$ cat src/rtl/vga_rom_pixel_fetch_pkg.sv
// Shared constants and types for the VGA image-ROM pixel fetch path.
package vga_rom_pixel_fetch_pkg;

  localparam int unsigned CoordW    = 11;
  localparam logic        SyncIdle  = 1'b1;
  localparam int unsigned RomLatMin = 1;
  localparam int unsigned RomLatMax = 2;

  // RGB444 word layout: {r[11:8], g[7:4], b[3:0]}
  typedef struct packed {
    logic [3:0] r;
    logic [3:0] g;
    logic [3:0] b;
  } rgb444_t;

endpackage

$ cat src/rtl/vga_rom_pixel_fetch_if.sv
// Bundle of scan-timing inputs, image ROM port and VGA pin outputs.
interface vga_rom_pixel_fetch_if #(
  parameter int unsigned ADDR_W = 17,
  parameter int unsigned DATA_W = 12
);
  import vga_rom_pixel_fetch_pkg::*;

  logic [CoordW-1:0] hcount;
  logic [CoordW-1:0] vcount;
  logic              video_on;
  logic              hsync_in;
  logic              vsync_in;
  logic [CoordW-1:0] pos_x;
  logic [CoordW-1:0] pos_y;
  logic [ADDR_W-1:0] rom_addr;
  logic [DATA_W-1:0] rom_data;
  logic [3:0]        vga_r;
  logic [3:0]        vga_g;
  logic [3:0]        vga_b;
  logic              vga_hs;
  logic              vga_vs;

  // Pixel fetch block side
  modport master (
    input  hcount, vcount, video_on, hsync_in, vsync_in, pos_x, pos_y, rom_data,
    output rom_addr, vga_r, vga_g, vga_b, vga_hs, vga_vs
  );

  // Timing generator / ROM / pins side
  modport slave (
    output hcount, vcount, video_on, hsync_in, vsync_in, pos_x, pos_y, rom_data,
    input  rom_addr, vga_r, vga_g, vga_b, vga_hs, vga_vs
  );

endinterface

$ cat src/rtl/vga_rom_pixel_fetch_delay_line.sv
// Resettable W-bit wide, N-stage shift register for latency matching.
module vga_rom_pixel_fetch_delay_line #(
  parameter int unsigned   W       = 1,
  parameter int unsigned   N       = 1,
  parameter logic [W-1:0]  RST_VAL = '0
) (
  input  logic         clk,
  input  logic         rst,
  input  logic [W-1:0] i_d,
  output logic [W-1:0] o_q
);

  logic [N-1:0][W-1:0] r_pipe;

  always_ff @(posedge clk or posedge rst) begin
    if (rst) begin
      for (int i = 0; i < N; i++) begin
        r_pipe[i] <= RST_VAL;
      end
    end else begin
      r_pipe[0] <= i_d;
      for (int i = 1; i < N; i++) begin
        r_pipe[i] <= r_pipe[i-1];
      end
    end
  end

  assign o_q = r_pipe[N-1];

endmodule

$ cat src/rtl/vga_rom_pixel_fetch.sv
// Scan-coordinate to image-ROM address generator with magnified window, plus
// latency-matched RGB444 / sync output stage.
module vga_rom_pixel_fetch
  import vga_rom_pixel_fetch_pkg::*;
#(
  parameter int unsigned        ADDR_W    = 17,
  parameter int unsigned        DATA_W    = 12,
  parameter int unsigned        IMG_W     = 320,
  parameter int unsigned        IMG_H     = 240,
  parameter int unsigned        SCALE     = 2,
  parameter int unsigned        H_ACTIVE  = 640,
  parameter int unsigned        V_ACTIVE  = 480,
  parameter int unsigned        ROM_LAT   = 1,
  parameter logic [DATA_W-1:0]  BG_COLOR  = 12'h000,
  parameter bit                 KEY_EN    = 1'b0,
  parameter logic [DATA_W-1:0]  KEY_COLOR = 12'hF0F
) (
  input logic                   clk,
  input logic                   rst,
  vga_rom_pixel_fetch_if.master bus
);

  localparam int unsigned LatEff = (ROM_LAT > RomLatMax) ? RomLatMax :
                                   (ROM_LAT < RomLatMin) ? RomLatMin : ROM_LAT;
  localparam int unsigned DlyN   = 1 + LatEff;
  localparam int unsigned RepW   = (SCALE > 1) ? $clog2(SCALE) : 1;

  localparam logic [CoordW:0]   WinW     = (CoordW+1)'(IMG_W * SCALE);
  localparam logic [CoordW:0]   WinH     = (CoordW+1)'(IMG_H * SCALE);
  localparam logic [CoordW-1:0] HActive  = CoordW'(H_ACTIVE);
  localparam logic [CoordW-1:0] VActive  = CoordW'(V_ACTIVE);
  localparam logic [ADDR_W-1:0] RowStep  = ADDR_W'(IMG_W);
  localparam logic [RepW-1:0]   RepLast  = RepW'(SCALE - 1);

  logic [CoordW-1:0] r_sx, r_sy;
  logic              r_armed;
  logic [ADDR_W-1:0] r_row_base, r_col, r_rom_addr;
  logic [RepW-1:0]   r_hrep, r_vrep;
  logic              r_in_win_prev;

  logic              w_frame_start, w_capture, w_armed_now, w_vis, w_in_win, w_win_ok;
  logic [CoordW:0]   w_h, w_v, w_sx, w_sy;
  logic [ADDR_W-1:0] w_row_base, w_row_base_d, w_col_d;
  logic [RepW-1:0]   w_vrep, w_vrep_d, w_hrep_d;

  assign w_frame_start = (bus.hcount == '0) && (bus.vcount == '0);
  assign w_capture     = (bus.hcount == '0) && (bus.vcount == VActive);
  assign w_armed_now   = r_armed | w_frame_start;

  assign w_h  = {1'b0, bus.hcount};
  assign w_v  = {1'b0, bus.vcount};
  assign w_sx = {1'b0, r_sx};
  assign w_sy = {1'b0, r_sy};

  assign w_vis    = bus.video_on && (bus.hcount < HActive) && (bus.vcount < VActive);
  assign w_in_win = w_vis && (w_h >= w_sx) && (w_h < w_sx + WinW) &&
                    (w_v >= w_sy) && (w_v < w_sy + WinH);
  assign w_win_ok = w_in_win & w_armed_now;

  // Frame start clears the row state in the same cycle so pixel (0,0) already sees base 0.
  always_comb begin
    w_row_base   = w_frame_start ? '0 : r_row_base;
    w_vrep       = w_frame_start ? '0 : r_vrep;
    w_row_base_d = w_row_base;
    w_vrep_d     = w_vrep;
    w_col_d      = '0;
    w_hrep_d     = '0;
    if (w_in_win) begin
      if (r_hrep == RepLast) begin
        w_col_d  = r_col + 1'b1;
        w_hrep_d = '0;
      end else begin
        w_col_d  = r_col;
        w_hrep_d = r_hrep + 1'b1;
      end
    end
    // Falling edge of in_win marks the end of a visible window line.
    if (r_in_win_prev && !w_in_win) begin
      if (w_vrep == RepLast) begin
        w_row_base_d = w_row_base + RowStep;
        w_vrep_d     = '0;
      end else begin
        w_vrep_d     = w_vrep + 1'b1;
      end
    end
  end

  always_ff @(posedge clk or posedge rst) begin
    if (rst) begin
      r_sx    <= '0;
      r_sy    <= '0;
      r_armed <= 1'b0;
    end else begin
      if (w_capture) begin
        r_sx <= bus.pos_x;
        r_sy <= bus.pos_y;
      end
      r_armed <= w_armed_now;
    end
  end

  always_ff @(posedge clk or posedge rst) begin
    if (rst) begin
      r_row_base    <= '0;
      r_vrep        <= '0;
      r_col         <= '0;
      r_hrep        <= '0;
      r_in_win_prev <= 1'b0;
      r_rom_addr    <= '0;
    end else begin
      r_row_base    <= w_row_base_d;
      r_vrep        <= w_vrep_d;
      r_col         <= w_col_d;
      r_hrep        <= w_hrep_d;
      r_in_win_prev <= w_in_win;
      if (w_in_win) begin
        r_rom_addr <= w_row_base + r_col;
      end
    end
  end

  assign bus.rom_addr = r_rom_addr;

  logic [3:0] w_dly;
  logic       w_vs_d, w_hs_d, w_video_on_d, w_win_ok_d;

  vga_rom_pixel_fetch_delay_line #(
    .W       (4),
    .N       (DlyN),
    .RST_VAL ({SyncIdle, SyncIdle, 1'b0, 1'b0})
  ) u_delay_line (
    .clk (clk),
    .rst (rst),
    .i_d ({bus.vsync_in, bus.hsync_in, bus.video_on, w_win_ok}),
    .o_q (w_dly)
  );

  assign {w_vs_d, w_hs_d, w_video_on_d, w_win_ok_d} = w_dly;

  logic [DATA_W-1:0] w_pix, r_pix;
  logic              r_hs, r_vs;
  rgb444_t           w_rgb;

  always_comb begin
    w_pix = bus.rom_data;
    if (!w_video_on_d) begin
      w_pix = '0;
    end else if (!w_win_ok_d) begin
      w_pix = BG_COLOR;
    end else if (KEY_EN && (bus.rom_data == KEY_COLOR)) begin
      w_pix = BG_COLOR;
    end
  end

  always_ff @(posedge clk or posedge rst) begin
    if (rst) begin
      r_pix <= '0;
      r_hs  <= SyncIdle;
      r_vs  <= SyncIdle;
    end else begin
      r_pix <= w_pix;
      r_hs  <= w_hs_d;
      r_vs  <= w_vs_d;
    end
  end

  assign w_rgb      = rgb444_t'(r_pix);
  assign bus.vga_r  = w_rgb.r;
  assign bus.vga_g  = w_rgb.g;
  assign bus.vga_b  = w_rgb.b;
  assign bus.vga_hs = r_hs;
  assign bus.vga_vs = r_vs;

endmodule

$ cat src/flat_wrapper.sv
// flat-port wrapper written by rule: the top's interface ports become plain ports
module vga_rom_pixel_fetch_flat import vga_rom_pixel_fetch_pkg::*;
#(
  parameter int unsigned        ADDR_W    = 17,
  parameter int unsigned        DATA_W    = 12,
  parameter int unsigned        IMG_W     = 320,
  parameter int unsigned        IMG_H     = 240,
  parameter int unsigned        SCALE     = 2,
  parameter int unsigned        H_ACTIVE  = 640,
  parameter int unsigned        V_ACTIVE  = 480,
  parameter int unsigned        ROM_LAT   = 1,
  parameter logic [DATA_W-1:0]  BG_COLOR  = 12'h000,
  parameter bit                 KEY_EN    = 1'b0,
  parameter logic [DATA_W-1:0]  KEY_COLOR = 12'hF0F
)
  (clk, rst, bus_hcount, bus_vcount, bus_video_on, bus_hsync_in, bus_vsync_in, bus_pos_x, bus_pos_y, bus_rom_data, bus_rom_addr, bus_vga_r, bus_vga_g, bus_vga_b, bus_vga_hs, bus_vga_vs);
  vga_rom_pixel_fetch_if #(.ADDR_W(ADDR_W), .DATA_W(DATA_W)) bus_i ();
  input logic clk;
  input logic rst;
  input wire logic [$bits(bus_i.hcount)-1:0] bus_hcount;
  input wire logic [$bits(bus_i.vcount)-1:0] bus_vcount;
  input wire logic [$bits(bus_i.video_on)-1:0] bus_video_on;
  input wire logic [$bits(bus_i.hsync_in)-1:0] bus_hsync_in;
  input wire logic [$bits(bus_i.vsync_in)-1:0] bus_vsync_in;
  input wire logic [$bits(bus_i.pos_x)-1:0] bus_pos_x;
  input wire logic [$bits(bus_i.pos_y)-1:0] bus_pos_y;
  input wire logic [$bits(bus_i.rom_data)-1:0] bus_rom_data;
  output wire logic [$bits(bus_i.rom_addr)-1:0] bus_rom_addr;
  output wire logic [$bits(bus_i.vga_r)-1:0] bus_vga_r;
  output wire logic [$bits(bus_i.vga_g)-1:0] bus_vga_g;
  output wire logic [$bits(bus_i.vga_b)-1:0] bus_vga_b;
  output wire logic [$bits(bus_i.vga_hs)-1:0] bus_vga_hs;
  output wire logic [$bits(bus_i.vga_vs)-1:0] bus_vga_vs;
  assign bus_i.hcount = bus_hcount;
  assign bus_i.vcount = bus_vcount;
  assign bus_i.video_on = bus_video_on;
  assign bus_i.hsync_in = bus_hsync_in;
  assign bus_i.vsync_in = bus_vsync_in;
  assign bus_i.pos_x = bus_pos_x;
  assign bus_i.pos_y = bus_pos_y;
  assign bus_i.rom_data = bus_rom_data;
  assign bus_rom_addr = bus_i.rom_addr;
  assign bus_vga_r = bus_i.vga_r;
  assign bus_vga_g = bus_i.vga_g;
  assign bus_vga_b = bus_i.vga_b;
  assign bus_vga_hs = bus_i.vga_hs;
  assign bus_vga_vs = bus_i.vga_vs;
  vga_rom_pixel_fetch #(.ADDR_W(ADDR_W), .DATA_W(DATA_W), .IMG_W(IMG_W), .IMG_H(IMG_H), .SCALE(SCALE), .H_ACTIVE(H_ACTIVE), .V_ACTIVE(V_ACTIVE), .ROM_LAT(ROM_LAT), .BG_COLOR(BG_COLOR), .KEY_EN(KEY_EN), .KEY_COLOR(KEY_COLOR)) u_core (.clk(clk), .rst(rst), .bus(bus_i));
endmodule
$ cat config.mk
export PLATFORM = asap7
export DESIGN_NAME = vga_rom_pixel_fetch_flat
export DESIGN_NICKNAME = d
export VERILOG_FILES = /design/src/rtl/vga_rom_pixel_fetch_pkg.sv /design/src/rtl/vga_rom_pixel_fetch_if.sv /design/src/rtl/vga_rom_pixel_fetch_delay_line.sv /design/src/rtl/vga_rom_pixel_fetch.sv /design/src/flat_wrapper.sv
export SDC_FILE = /design/constraint.sdc
export NUM_CORES = 1
export LEC_CHECK = 0
export BUFFER_PORTS_ARGS = -buffer_cell BUFx2_ASAP7_75t_R
export CORE_UTILIZATION = 50
export CORNER = TC
export DETAILED_ROUTE_END_ITERATION = 8
export GPL_TIMING_DRIVEN = 0
export PLACE_DENSITY = 0.72
export SLEW_MARGIN = 20
export SYNTH_ARGS = -nofsm -noshare
export SYNTH_HDL_FRONTEND = slang
export SYNTH_SLANG_ARGS = --single-unit
$ cat constraint.sdc
# times in ps, capacitances in fF
create_clock -name clk -period 675 [get_ports clk]
set_clock_uncertainty 20 [all_clocks]
set_input_delay 33.75 -clock clk [delete_from_list [all_inputs] [get_ports clk]]
set_output_delay 33.75 -clock clk [all_outputs]
set_load 5 [all_outputs]
==> metrics.md, run 1 <==
| Metric | Value |
|---|---|
| Die X-Extent | `15.1 µm` |
| Via-to-Cell Ratio | `6.28` |
| Final Max Tran Viols | `0` |
| Layout cell share with drive strength beyond 1 | `52.4%` |
| Status | `completed` |
| Slew HR | `70.8%` |
| Layout Nets | `968` |
| First-pass GRT wire length | `2930 µm` |
| Worst-Skew Late Latency | `70 ps` |
| Avg WL per Cell | `approximately 1.8 µm` |
| Achievable Freq | `1510 MHz` |
| First drt pass iteration count | `4` |
| Placed inst area | `100 µm²` |
| Power per cell area | `2260 nW/µm²` |
| Most common cell in the netlist | `DFFASRHQNx1` |
| Overall power | `between 0.2 and 0.3 mW` |
| Longest Clk Path Bufs | `2` |
| GRT overflow | `0` |
| Type of origin of the critical path | `input port` |
| Final instance area | `between 100 and 150 µm²` |
| Period utilization | `98.2%` |
| Cells on worst reg2reg path | `12` |
| Leakage | `103 nW` |
| Initial Util | `50.7%` |
| Post-DP HPWL | `1280 µm` |
| Postcts setup bufs | `0` |
| CTS sink count | `~100` |
| Count of cell types in the netlist | `38` |
| Area contributors post-synth | `DFFASRHQNx1 44%, OA21x2 5.4%, AND2x2 5.1%` |
| Synthesized area | `85.8 µm²` |
| Worst setup slack after layout | `11.9 ps` |
| All-Layer GR Usage | `just under 10%` |
| Die Y | `15.1 µm` |
| Hold Crit Class | `in -> reg` |
| Synth-to-Final Area Change | `29.8%` |
| Vias in the first global route | `6159` |
| CTS tree | `done` |
| DRT Wirelength | `about 1800 µm` |
| Maximum VDD drop | `0.00110 V` |
| Syn. warnings | `1` |
| Worst Path Required | `704 ps` |
| Crit Path Category | `in -> reg` |
| RSZ-0062 raised after global routing | `false` |
| Largest net degree at the start of global routing | `47` |
| Critical Path Sink Type | `register` |
| # DRC | `0` |
| Antenna diode count | `0` |
| Total core area | `169 µm²` |
| Worst-path clk slew | `35 ps` |
| Pre-CTS setup slack | `-56.2 ps` |
| Gate count of the mapped netlist | `just under 600` |
| Final GP Congestion | `0.531` |
| Post-synthesis sequential area ratio | `43.7%` |
| Die ar. | `between 200 and 250 µm²` |
| Htree depth | `3` |
| Yosys top cell area share | `43.7%` |
| Max-Cap Viols | `0` |
| Initial drt markers | `119` |
| Crit-path max FO | `10` |
| IO buf count | `91` |
| Worst Hold Path Cells | `5` |
| DRT antenna net count | `0` |
| Core Rows | `between 40 and 50` |
| Final setup viols | `0` |
| Final Critical Period | `663 ps` |
| Tightest Pin Transition | `~93 ps` |
| Endpoints failing hold | `0` |
| #FFs+latches synth | `99` |
| Synth area leader | `DFFASRHQNx1` |
| Vias | `6328` |
| Final instance count without filler cells | `between 1k and 1.5k` |
| Cell Count Post-Placement | `873` |
| Clock Root Buffer | `BUFx4` |
| Worst EP arrival | `692 ps` |
| Ports | `92` |
| Min Hold Slack | `roughly 5.7 ps` |
| Ys flop type | `DFFASRHQNx1` |
| Commonest cells in the netlist | `99 x DFFASRHQNx1, 64 x INVx1, 50 x AND2x2` |
| Synthesized area per cell | `0.146 µm²` |
| TritonCTS Buffers | `9` |
| Synth async-reset ratio | `100%` |
-- sequential cells by signal (all words and copies together) (netlist names) --
name and cells:
u_core.bus.rom_addr 17, u_core.bus.vga_hs 1, u_core.bus.vga_vs 1, u_core.r_armed 1, u_core.r_col 17, u_core.r_hrep 1
u_core.r_in_win_prev 1, u_core.r_pix 12, u_core.r_row_base 17, u_core.r_sx 11, u_core.r_sy 11, u_core.r_vrep 1
u_core.u_delay_line.o_q 4, u_core.u_delay_line.r_pipe 4
-- routing by layer --
layer / vias to the layer above / part of all wire, % / GRT usage, % / routed length, µm
M1: 2487 / - / - / -
M2: 3499 / 38 / 21.7 / 674
M3: 305 / 51 / 20.5 / 896
M4: 37 / 8.8 / 3.00 / 155
M5: 0 / 2.3 / 2.78 / 41
M6: 0 / 0 / 0 / 0
M7: - / 0 / 0 / 0
-- kinds of logic after synthesis --
logic type,share of synthesized area (%)
fa+ha+maj,3.30
xor+xnor,8.97
simple gates,21.8
other cells,0.0510
compound gates,16.6
buf+inv,5.61
flops,43.7
-- repair_timing --
action,CTS,global route
hold buffers,118,0
setup endpoints to repair,0,2
resized for setup,0,2
hold endpoints to repair,90,0
-- power breakdown --
group          switching (mW)  leakage, nW  internal (mW)
Combinational          0.0147         84.0         0.0148
Clock                  0.0714         2.35         0.0333
Sequential           0.000264         16.8          0.117
-- cell type report --
class / instances / area (µm²)
clock buffer: 9 / 0.919
buffer: 27 / 2.01
multi-input combinational: 395 / 43.6
timing repair buffer: 211 / 16.1
clock inverter: 7 / 1.31
tie: 99 / 4.33
tap: 96 / 2.80
fill: 846 / 57.9
sequential: 99 / 37.5
inverter: 64 / 2.84
-- stage by stage --
step | setup TNS (ps) | utilization [%]
2_1_floorplan | 0 | -
3_3_place_gp | -131 | 58.8
3_5_place_dp | -143 | 59.3
4_1_cts | 0 | 65.7
5_1_grt | 0 | 65.8
6_report | 0 | 65.8
-- final timing paths --
| path | startpoint | endpoint | slack, ps |
|---|---|---|---|
| worst max register to register | u_core.r_col[0]$_DFFE_PP0P_ | u_core.bus.rom_addr[16]$_DFFE_PP0P_ | 140 |
| max in group asynchronous | rst | u_core.bus.vga_vs$_DFF_PP1_ | 528 |
| worst min-delay path | bus_vsync_in | u_core.u_delay_line.r_pipe[3]$_DFF_PP1_ | 6 |
| worst max-delay path | bus_hcount[4] | u_core.bus.rom_addr[14]$_DFFE_PP0P_ | 12 |
| worst min register to register | u_core.u_delay_line.r_pipe[0]$_DFF_PP0_ | u_core.u_delay_line.o_q[0]$_DFF_PP0_ | 21 |
| min in group asynchronous | rst | u_core.r_sx[8]$_DFFE_PP0P_ | 16 |
-- worst max-delay path, stage by stage --
cell      delay (ps)
BUFx2             20
OR4x1             45
NOR2x1            43
AND3x1            42
BUFx2             37
BUFx2             40
BUFx2             46
OR3x1             34
FAx1              42
OA211x2           48
OA31x2            28
AOI221x1          33
MAJx2             40
AOI21x1           17
AO32x1            40
AO32x1            36
XOR2x2            35
AO21x1            21
-- cells in the final DEF, fill, tap and decap left out, types with 2 or more instances in the layout --
cell type    Yosys  final
AO211x2          2      2
OA22x2           2      2
XNOR2x2         26     26
MAJx2           20     20
AO221x1          2      2
OR4x1           14     14
NOR2x2           0      2
NOR2x1          14     12
AO222x2          2      2
NAND2x1         46     46
OA31x2           4      4
NOR3x1           2      2
INVx6            0      3
BUFx4            0      9
AND4x1           4      4
DFFASRHQNx1     99     99
BUFx24           0      2
OA21x2          45     45
BUFx2           26    235
OR2x2           32     32
AND3x1          14     14
OA211x2          9      9
OAI21x1          6      6
INVx8            0      2
AO31x2           5      5
INVx1           64     63
AOI21x1          4      4
AND2x2          50     50
OR3x1           26     26
TIEHIx1          1     99
AO32x1           2      2
AO22x1           6      6
AO21x1          26     26
XOR2x2          22     22
OR5x1            3      3
Power figures use the tool's default switching activity.
==> run 2, diff against run 1 <==
--- a/config.mk
+++ b/config.mk
@@ -6,11 +6,11 @@
 export NUM_CORES = 1
 export LEC_CHECK = 0
 export BUFFER_PORTS_ARGS = -buffer_cell BUFx2_ASAP7_75t_R
-export CORE_UTILIZATION = 50
+export CORE_MARGIN = 1.5
+export CORE_UTILIZATION = 25
 export CORNER = TC
 export DETAILED_ROUTE_END_ITERATION = 8
 export GPL_TIMING_DRIVEN = 0
-export PLACE_DENSITY = 0.72
 export SLEW_MARGIN = 20
 export SYNTH_ARGS = -nofsm -noshare
 export SYNTH_HDL_FRONTEND = slang
==> run 2 against run 1 <==
- via count shrank 1.2%
- combinational power is essentially flat
- worst setup slack gained 8.4 ps
- die area grew 100%
- global-route usage shrank 4.7 points
- critical path depth is the same
- highest routed layer unchanged
- critical path type unchanged
- cell area grew 0.67%
- flip-flop and latch count is the same
- fmax grew 1.3%
- clock-buffer cell count grew 3
- largest cell class unchanged
==> metrics.md, run 2 (synthesis results as in run 1) <==
| Metric | Value |
|---|---|
| Worst EP arrival | `685 ps (-7 ps)` |
| Htree depth | `3 (unchanged)` |
| Synth-to-Final Area Change | `30.7%` |
| Most common cell after layout, fill and taps aside | `BUFx2` |
| Hold Crit Class | `in -> reg` |
| Endpoints failing hold | `0 (unchanged)` |
| Largest net degree at the start of global routing | `42 (-11%)` |
| Wire length on M3 | `902 µm (+0.67%)` |
| Max-Cap Viols | `0 (unchanged)` |
| Clock Root Buffer | `BUFx4` |
| Final Max Tran Viols | `0 (unchanged)` |
| Power per cell area | `2260 nW/µm² (about the same)` |
| CTS tree | `done` |
| Final instance count without filler cells | `1047 (+4.0%)` |
| Period utilization | `97.0% (-1.2 points)` |
| First drt pass iteration count | `3 (-1)` |
| Tightest Pin Transition | `135 ps (+41.5 ps)` |
| First-pass GRT wire length | `3050 µm (+4.0%)` |
| Critical Path Sink Type | `register` |
| Avg WL per Cell | `1.84 µm (+4.8%)` |
| TritonCTS Buffers | `9 (unchanged)` |
| Achievable Freq | `1530 MHz (+1.3%)` |
| Initial drt markers | `124 (+4.2%)` |
| Vias | `6253 (-1.2%)` |
| Postcts setup bufs | `0 (unchanged)` |
| Crit-path max FO | `10 (unchanged)` |
| Layout cell share with drive strength beyond 1 | `52.5% (+0.11 points)` |
| DR WL M4 | `152 µm (-1.9%)` |
| Ports | `92 (unchanged)` |
| Final GP Congestion | `0.534 (+0.43%)` |
| Final setup viols | `0 (unchanged)` |
| DRT antenna net count | `0 (unchanged)` |
| Initial Util | `25.3% (-25 points)` |
| Worst-Skew Late Latency | `69 ps (about the same)` |
| Placed inst area | `102 µm² (+1.0%)` |
| Worst Path Required | `705 ps (about the same)` |
| Maximum VDD drop | `0.00132 V (+20%)` |
| Layout fillers | `1618 (+91%)` |
| Crit Path Category | `in -> reg` |
| Via-to-Cell Ratio | `5.97 (-5.0%)` |
| IO buf count | `91 (unchanged)` |
| Final Critical Period | `655 ps (-8.36 ps)` |
| Worst-path clk slew | `32 ps (-3 ps)` |
| CTS sink count | `99 (unchanged)` |
| Status | `completed` |
| Type of origin of the critical path | `input port` |
| Die X-Extent | `21.5 µm (+43%)` |
| Setup TNS | `0 ps (unchanged)` |
| Leakage | `103 nW (-0.15%)` |
| WL M2 | `831 µm (+23%)` |
| Slew HR | `57.8% (-13 points)` |
| Antenna diode count | `0 (unchanged)` |
| Post-DP HPWL | `1420 µm (+11%)` |
| Die Y | `21.5 µm (+43%)` |
| Vias in the first global route | `5870 (-4.7%)` |
| DRT Wirelength | `1930 µm (+8.9%)` |
| All-Layer GR Usage | `5.16% (-4.7 points)` |
| Commonest cells after routing, fill and taps aside | `235 x BUFx2, 99 x DFFASRHQNx1, 99 x TIEHIx1` |
| Die ar. | `463 µm² (+100%)` |
| Longest Clk Path Bufs | `2 (unchanged)` |
| # DRC | `0 (unchanged)` |
| Cell Count Post-Placement | `913 (+4.6%)` |
| Layout Nets | `968 (unchanged)` |
| GRT overflow | `0 (unchanged)` |
| Final instance area | `112 µm² (+0.67%)` |
| Core Rows | `68 (+42%)` |
| Total core area | `339 µm² (+100%)` |
==> run 2: cell count changes in the layout (fill, tap and decap cells not counted), sizes merged <==
cell	change
BUF	+3
INV	-1
CKINVDC	-2
==> run 2: worst max-delay path, stage by stage <==
cell and delay, ps:
BUFx2 20, OR4x1 34, NOR2x2 31, AND3x1 30, BUFx2 35, BUFx2 40, BUFx2 43, OR3x1 44
FAx1 50, OA211x2 42, OA31x2 29, AOI221x1 29, AO222x2 57, OR4x1 35, OA211x2 42, AO22x1 30
XNOR2x2 29, OA21x2 20
==> run 2: what timing repair did <==
item / 4_1_cts / 5_1_grt
endpoints found under the hold margin: 64 / 0
hold buffers: 118 / 0
endpoints found under the setup margin: 0 / 2
gates resized for setup: 0 / 3
==> run 2: path summary, 6_finish.rpt <==
check / startpoint / endpoint / slack, ps / cells past startpoint
setup / recovery: bus_vcount[8] / u_core.bus.rom_addr[16]$_DFFE_PP0P_ / 20 / 18
hold / removal: bus_rom_data[4] / u_core.r_pix[4]$_DFF_PP0_ / 9 / 5
setup reg to reg: u_core.r_col[0]$_DFFE_PP0P_ / u_core.bus.rom_addr[16]$_DFFE_PP0P_ / 146 / 12
hold reg to reg: u_core.u_delay_line.r_pipe[0]$_DFF_PP0_ / u_core.u_delay_line.o_q[0]$_DFF_PP0_ / 23 / 1
max in group asynchronous: rst / u_core.u_delay_line.r_pipe[2]$_DFF_PP1_ / 526 / 6
min in group asynchronous: rst / u_core.r_sy[10]$_DFFE_PP0P_ / 18 / 6
==> run 2: where the power goes <==
| group | total [mW] | internal [mW] | switching (mW) | leakage, nW |
|---|---|---|---|---|
| clock network | 0.107 | 0.0447 | 0.0620 | 2.36 |
| registers | 0.118 | 0.117 | 0.000218 | 16.8 |
| logic | 0.0294 | 0.0145 | 0.0148 | 83.8 |
==> run 2: layout make-up <==
type	instances	area (µm²)	share of cell area, %
plain buffers	27	2.01	1.79
clock buffers	12	1.50	1.34
clock inverters	4	0.365	0.325
inverters	64	2.84	2.53
multi-input cells	395	43.6	38.9
flip-flops and latches	99	37.5	33.5
well taps	136	3.97	3.54
tie cells	99	4.33	3.86
repair buffers	211	16.0	14.3
==> run 2: layer usage <==
metal	GRT usage (%)	share of wire, %	vias up
M3	9.93	47	228
M4	2.19	7.9	44
M7	0	0	-
M2	12.0	43	3494
M6	0	0	0
M5	1.21	2.1	0
M1	-	-	2487
==> run 2: metrics by stage <==
step | power, mW | setup slack [ps] | hold slack [ps] | utilization (%)
3_3_place_gp | 0.142 | -62.3 | 19.2 | 29.7
6_report | 0.254 | 20.3 | 8.94 | 33.1
4_1_cts | 0.256 | 14.1 | 4.17 | 33.0
5_1_grt | 0.263 | -0.00122 | 2.39 | 33.1
2_1_floorplan | 0.133 | 38.9 | 3.37 | -
3_5_place_dp | 0.143 | -60.7 | 19.3 | 29.9
==> run 3, diff against run 2 <==
--- a/config.mk
+++ b/config.mk
@@ -5,7 +5,9 @@
 export SDC_FILE = /design/constraint.sdc
 export NUM_CORES = 1
 export LEC_CHECK = 0
+export ABC_AREA = 1
 export BUFFER_PORTS_ARGS = -buffer_cell BUFx2_ASAP7_75t_R
+export CAP_MARGIN = 5
 export CORE_MARGIN = 1.5
 export CORE_UTILIZATION = 25
 export CORNER = TC
==> run 3 against run 2 <==
- cell count increased by 13%
- non-clock buffer count down 11
- clock-buffer cell count down 2
- worst hold slack got worse by 2.6 ps
- fmax up 57%
- combinational power grew to 6.8 times the previous value
- die area is 9.0% higher
- synthesized cell count is 22% higher
- critical path depth down 9
- utilization fell by 0.69 points
- register-to-register slack improved by 110 ps
- power increased by 78%
==> metrics.md, run 3 <==
| Metric | Value |
|---|---|
| Final instance count without filler cells | `1180 (+13%)` |
| Power per cell area | `3740 nW/µm² (+65%)` |
| Final Max Tran Viols | `0 (unchanged)` |
| Max-Cap Viols | `0 (unchanged)` |
| Net Sw Power | `0.190 mW (+150%)` |
| CTS tree | `done` |
| Vias in the first global route | `6507 (+11%)` |
| P_int | `0.261 mW (+48%)` |
| Hold Crit Class | `in -> reg` |
| Longest Clk Path Bufs | `2 (unchanged)` |
| Die Y | `22.5 µm (+4.4%)` |
| Vias | `6700 (+7.1%)` |
| Largest net degree at the start of global routing | `43 (+2.4%)` |
| Worst-path clk slew | `31 ps (about the same)` |
| Total core area | `373 µm² (+9.9%)` |
| Yosys top cell area share | `39.6% (-4.2 points)` |
| Setup TNS | `0 ps (unchanged)` |
| Layout Nets | `1096 (+13%)` |
| Sw frac | `42.1% (+12 points)` |
| Final GP Congestion | `0.529 (-0.94%)` |
| Status | `completed` |
| Die X-Extent | `22.5 µm (+4.4%)` |
| Ports | `92 (unchanged)` |
| Critical path's largest stage delay | `76 ps (+19 ps)` |
| Complex-gate fraction of the synthesized area | `14.9% (-1.6 points)` |
| Post-cts sizing count | `0 (unchanged)` |
| IO buf count | `91 (unchanged)` |
| TritonCTS Buffers | `9 (unchanged)` |
| Commonest cells after routing, fill and taps aside | `223 x BUFx2, 141 x INVx1, 99 x DFFASRHQNx1, 99 x TIEHIx1, 75 x NOR2x1` |
| Post-DP HPWL | `1550 µm (+9.3%)` |
| Cells on worst reg2reg path | `9 (-3)` |
| Initial drt markers | `92 (-26%)` |
| Crit path max-delay family | `simple AND/OR/NAND/NOR gates` |
| All-Layer GR Usage | `4.96% (-0.20 points)` |
| Worst EP arrival | `451 ps (-233 ps)` |
| Reg-to-reg endpoint | `u_core.r_col[4]$_DFFE_PP0P_` |
| Initial Util | `25.4% (+0.14 points)` |
| Worst Hold Path Cells | `5 (unchanged)` |
| Fin util | `32.4% (-0.69 points)` |
| WP buf/inv | `2 (-2)` |
| Comb power frac | `44.6% (+33 points)` |
| Achievable Freq | `2400 MHz (+57%)` |
| Avg WL per Cell | `1.68 µm (-8.7%)` |
| Final setup viols | `0 (unchanged)` |
| Ys flop type | `DFFASRHQNx1` |
| Via-to-Cell Ratio | `5.68 (-4.9%)` |
| Layout fillers | `1768 (+9.3%)` |
| Count of cell types in the netlist | `37 (-2.6%)` |
| Type of origin of the critical path | `register` |
| Crit-path max FO | `10 (unchanged)` |
| Critical-path top delay cell | `DFFASRHQNx1` |
| DRT Wirelength | `1980 µm (+2.9%)` |
| Slew HR | `64.4% (+6.5 points)` |
| Leakage | `91.0 nW (-12%)` |
| Endpoints failing hold | `0 (unchanged)` |
| Antenna diode count | `0 (unchanged)` |
| First drt pass iteration count | `3 (unchanged)` |
| Synth-to-Final Area Change | `27.3%` |
| Worst-Skew Late Latency | `70 ps (about the same)` |
| Hold-critical path endpoint | `u_core.r_row_base[4]$_DFF_PP0_` |
| Most common cell after layout, fill and taps aside | `BUFx2` |
| Placed inst area | `111 µm² (+9.0%)` |
| Reg-to-reg slack, setup | `259 ps (+112 ps)` |
| Gate count of the mapped netlist | `716 (+22%)` |
| Hold Startpoint | `bus_vcount[9]` |
| DRT antenna net count | `0 (unchanged)` |
| Area contributors post-synth | `DFFASRHQNx1 40%, NOR2x1 6.9%, INVx1 6.5%` |
| Sequential Power Share | `33.9% (-13 points)` |
| Synthesized area | `94.8 µm² (+10%)` |
| Synth async-reset ratio | `100% (unchanged)` |
| Cell Count Post-Placement | `1049 (+15%)` |
| Worst R2R Start | `u_core.r_sy[10]$_DFFE_PP0P_` |
| First-pass GRT wire length | `3180 µm (+4.4%)` |
| Final Critical Period | `416 ps (-238 ps)` |
| Core Rows | `71 (+4.4%)` |
| Tightest Pin Transition | `114 ps (-20.9 ps)` |
| CTS sink count | `99 (unchanged)` |
| Syn. warnings | `1 (unchanged)` |
| Clock Root Buffer | `BUFx4` |
| #FFs+latches synth | `99 (unchanged)` |
| Postcts setup bufs | `0 (unchanged)` |
| RSZ-0062 raised after global routing | `false` |
| Post-synthesis simple-gate area fraction | `26.2% (+4.4 points)` |
| CP Cell Sequence | `XOR2x2 > AND3x1 > AND2x2 > AND5x1 > NOR2x1 > NOR2x1 > BUFx2 > BUFx2 > AND2x2` |
| Synth area leader | `DFFASRHQNx1` |
| Htree depth | `3 (unchanged)` |
| Worst Path Required | `710 ps (+5 ps)` |
| Min Hold Slack | `6.30 ps (-2.64 ps)` |
| Xor and xnor area share after synthesis | `9.41% (+0.44 points)` |
| Final instance area | `121 µm² (+7.6%)` |
| Largest family of logic cells by synthesized area | `simple AND/OR/NAND/NOR gates` |
| Crit Path Category | `reg -> reg` |
| # DRC | `0 (unchanged)` |
| Die ar. | `505 µm² (+9.0%)` |
| GRT overflow | `0 (unchanged)` |
| Commonest cells in the netlist | `142 x INVx1, 99 x DFFASRHQNx1, 75 x NOR2x1` |
| Critical Path Sink Type | `register` |
| Synthesized area per cell | `0.132 µm² (-9.6%)` |
| Maximum VDD drop | `0.00139 V (+5.3%)` |
| Period utilization | `61.7% (-35 points)` |
| Layout cell share with drive strength beyond 1 | `34.6% (-18 points)` |
| Clock power frac | `21.5% (-21 points)` |
| Post-synthesis sequential area ratio | `39.6% (-4.2 points)` |
| Adder-cell area share of the yosys netlist | `1.46% (-1.8 points)` |
| Most common cell in the netlist | `INVx1` |
[run 3: cell count changes after synthesis, moves of 11 or more]
cell and change:
AO21x1 +20, MAJx2 -11, OAI21x1 +33, XOR2x2 +14, NOR2x1 +61, OR3x1 -14
XNOR2x2 -14, AND2x2 -27, AOI21x1 +34, INVx1 +78, NAND2x1 +16, OA21x2 -43
OR2x2 -25, AND3x1 +14
[run 3: repair_timing]
| item | in CTS | in global routing |
|---|---|---|
| hold buffers | 111 | 5 |
| endpoints found under the hold margin | 94 | 5 |
| setup endpoints to repair | 0 | 0 |
[run 3: worst register-to-register path, delay by kind of cell (launching register included)]
| family | cells | stage delay (ps) |
|---|---|---|
| xor+xnor | 1 | 40 |
| flops | 1 | 76 |
| buf+inv | 2 | 100 |
| simple gates | 6 | 166 |
[run 3: per-stage QoR]
step           setup slack [ps]  total power [mW]
2_1_floorplan               235             0.316
6_report                    259             0.451
5_1_grt                     242             0.473
3_3_place_gp               88.8             0.348
3_5_place_dp                231             0.350
4_1_cts                     254             0.456
[run 3: cell type report]
type	instances	area [µm²]	area share (%)
Buffer	18	1.46	1.21
Clock buffer	10	1.09	0.906
Clock inverter	5	0.467	0.386
Inverter	147	6.55	5.42
Multi-Input combinational cell	451	49.3	40.8
Sequential cell	99	37.5	31.1
Tap cell	142	4.14	3.43
Tie cell	99	4.33	3.59
Timing Repair Buffer	209	15.8	13.1
[run 3: worst max path at each step]
stage	start	endpoint	slack [ps]	depth (start not counted)
after floorplan	rst	u_core.bus.vga_hs$_DFF_PP1_	235	1
after detailed placement	bus_hcount[9]	u_core.bus.rom_addr[16]$_DFFE_PP0P_	231	14
final	u_core.r_sy[10]$_DFFE_PP0P_	u_core.r_col[4]$_DFFE_PP0P_	259	9
after global placement	rst	u_core.u_delay_line.r_pipe[3]$_DFF_PP1_	89	2
after global routing	u_core.r_sy[10]$_DFFE_PP0P_	u_core.r_col[4]$_DFFE_PP0P_	242	9
after CTS	u_core.r_sy[10]$_DFFE_PP0P_	u_core.r_col[4]$_DFFE_PP0P_	254	9
[run 3: logic make-up after synthesis]
kind of cell    Yosys count
flops                    99
xor+xnor                 55
simple gates            254
buf+inv                 165
fa+ha+maj                10
compound gates          132
other cells               1
[run 3: metal layers]
metal	wire, µm	track usage (%)	vias up
M7	0	0	-
M6	0	0	0
M5	72	1.65	0
M4	149	1.81	62
M3	959	9.91	252
M2	800	10.8	3635
M1	-	-	2751
[run 3: power groups by stage]
stage / Combinational, mW / Sequential (mW) / Clock (mW)
2_1_floorplan: 0.160 / 0.157 / 0
3_3_place_gp: 0.190 / 0.157 / 0
3_5_place_dp: 0.193 / 0.157 / 0
4_1_cts: 0.202 / 0.153 / 0.102
5_1_grt: 0.213 / 0.154 / 0.107
6_report: 0.201 / 0.153 / 0.0972
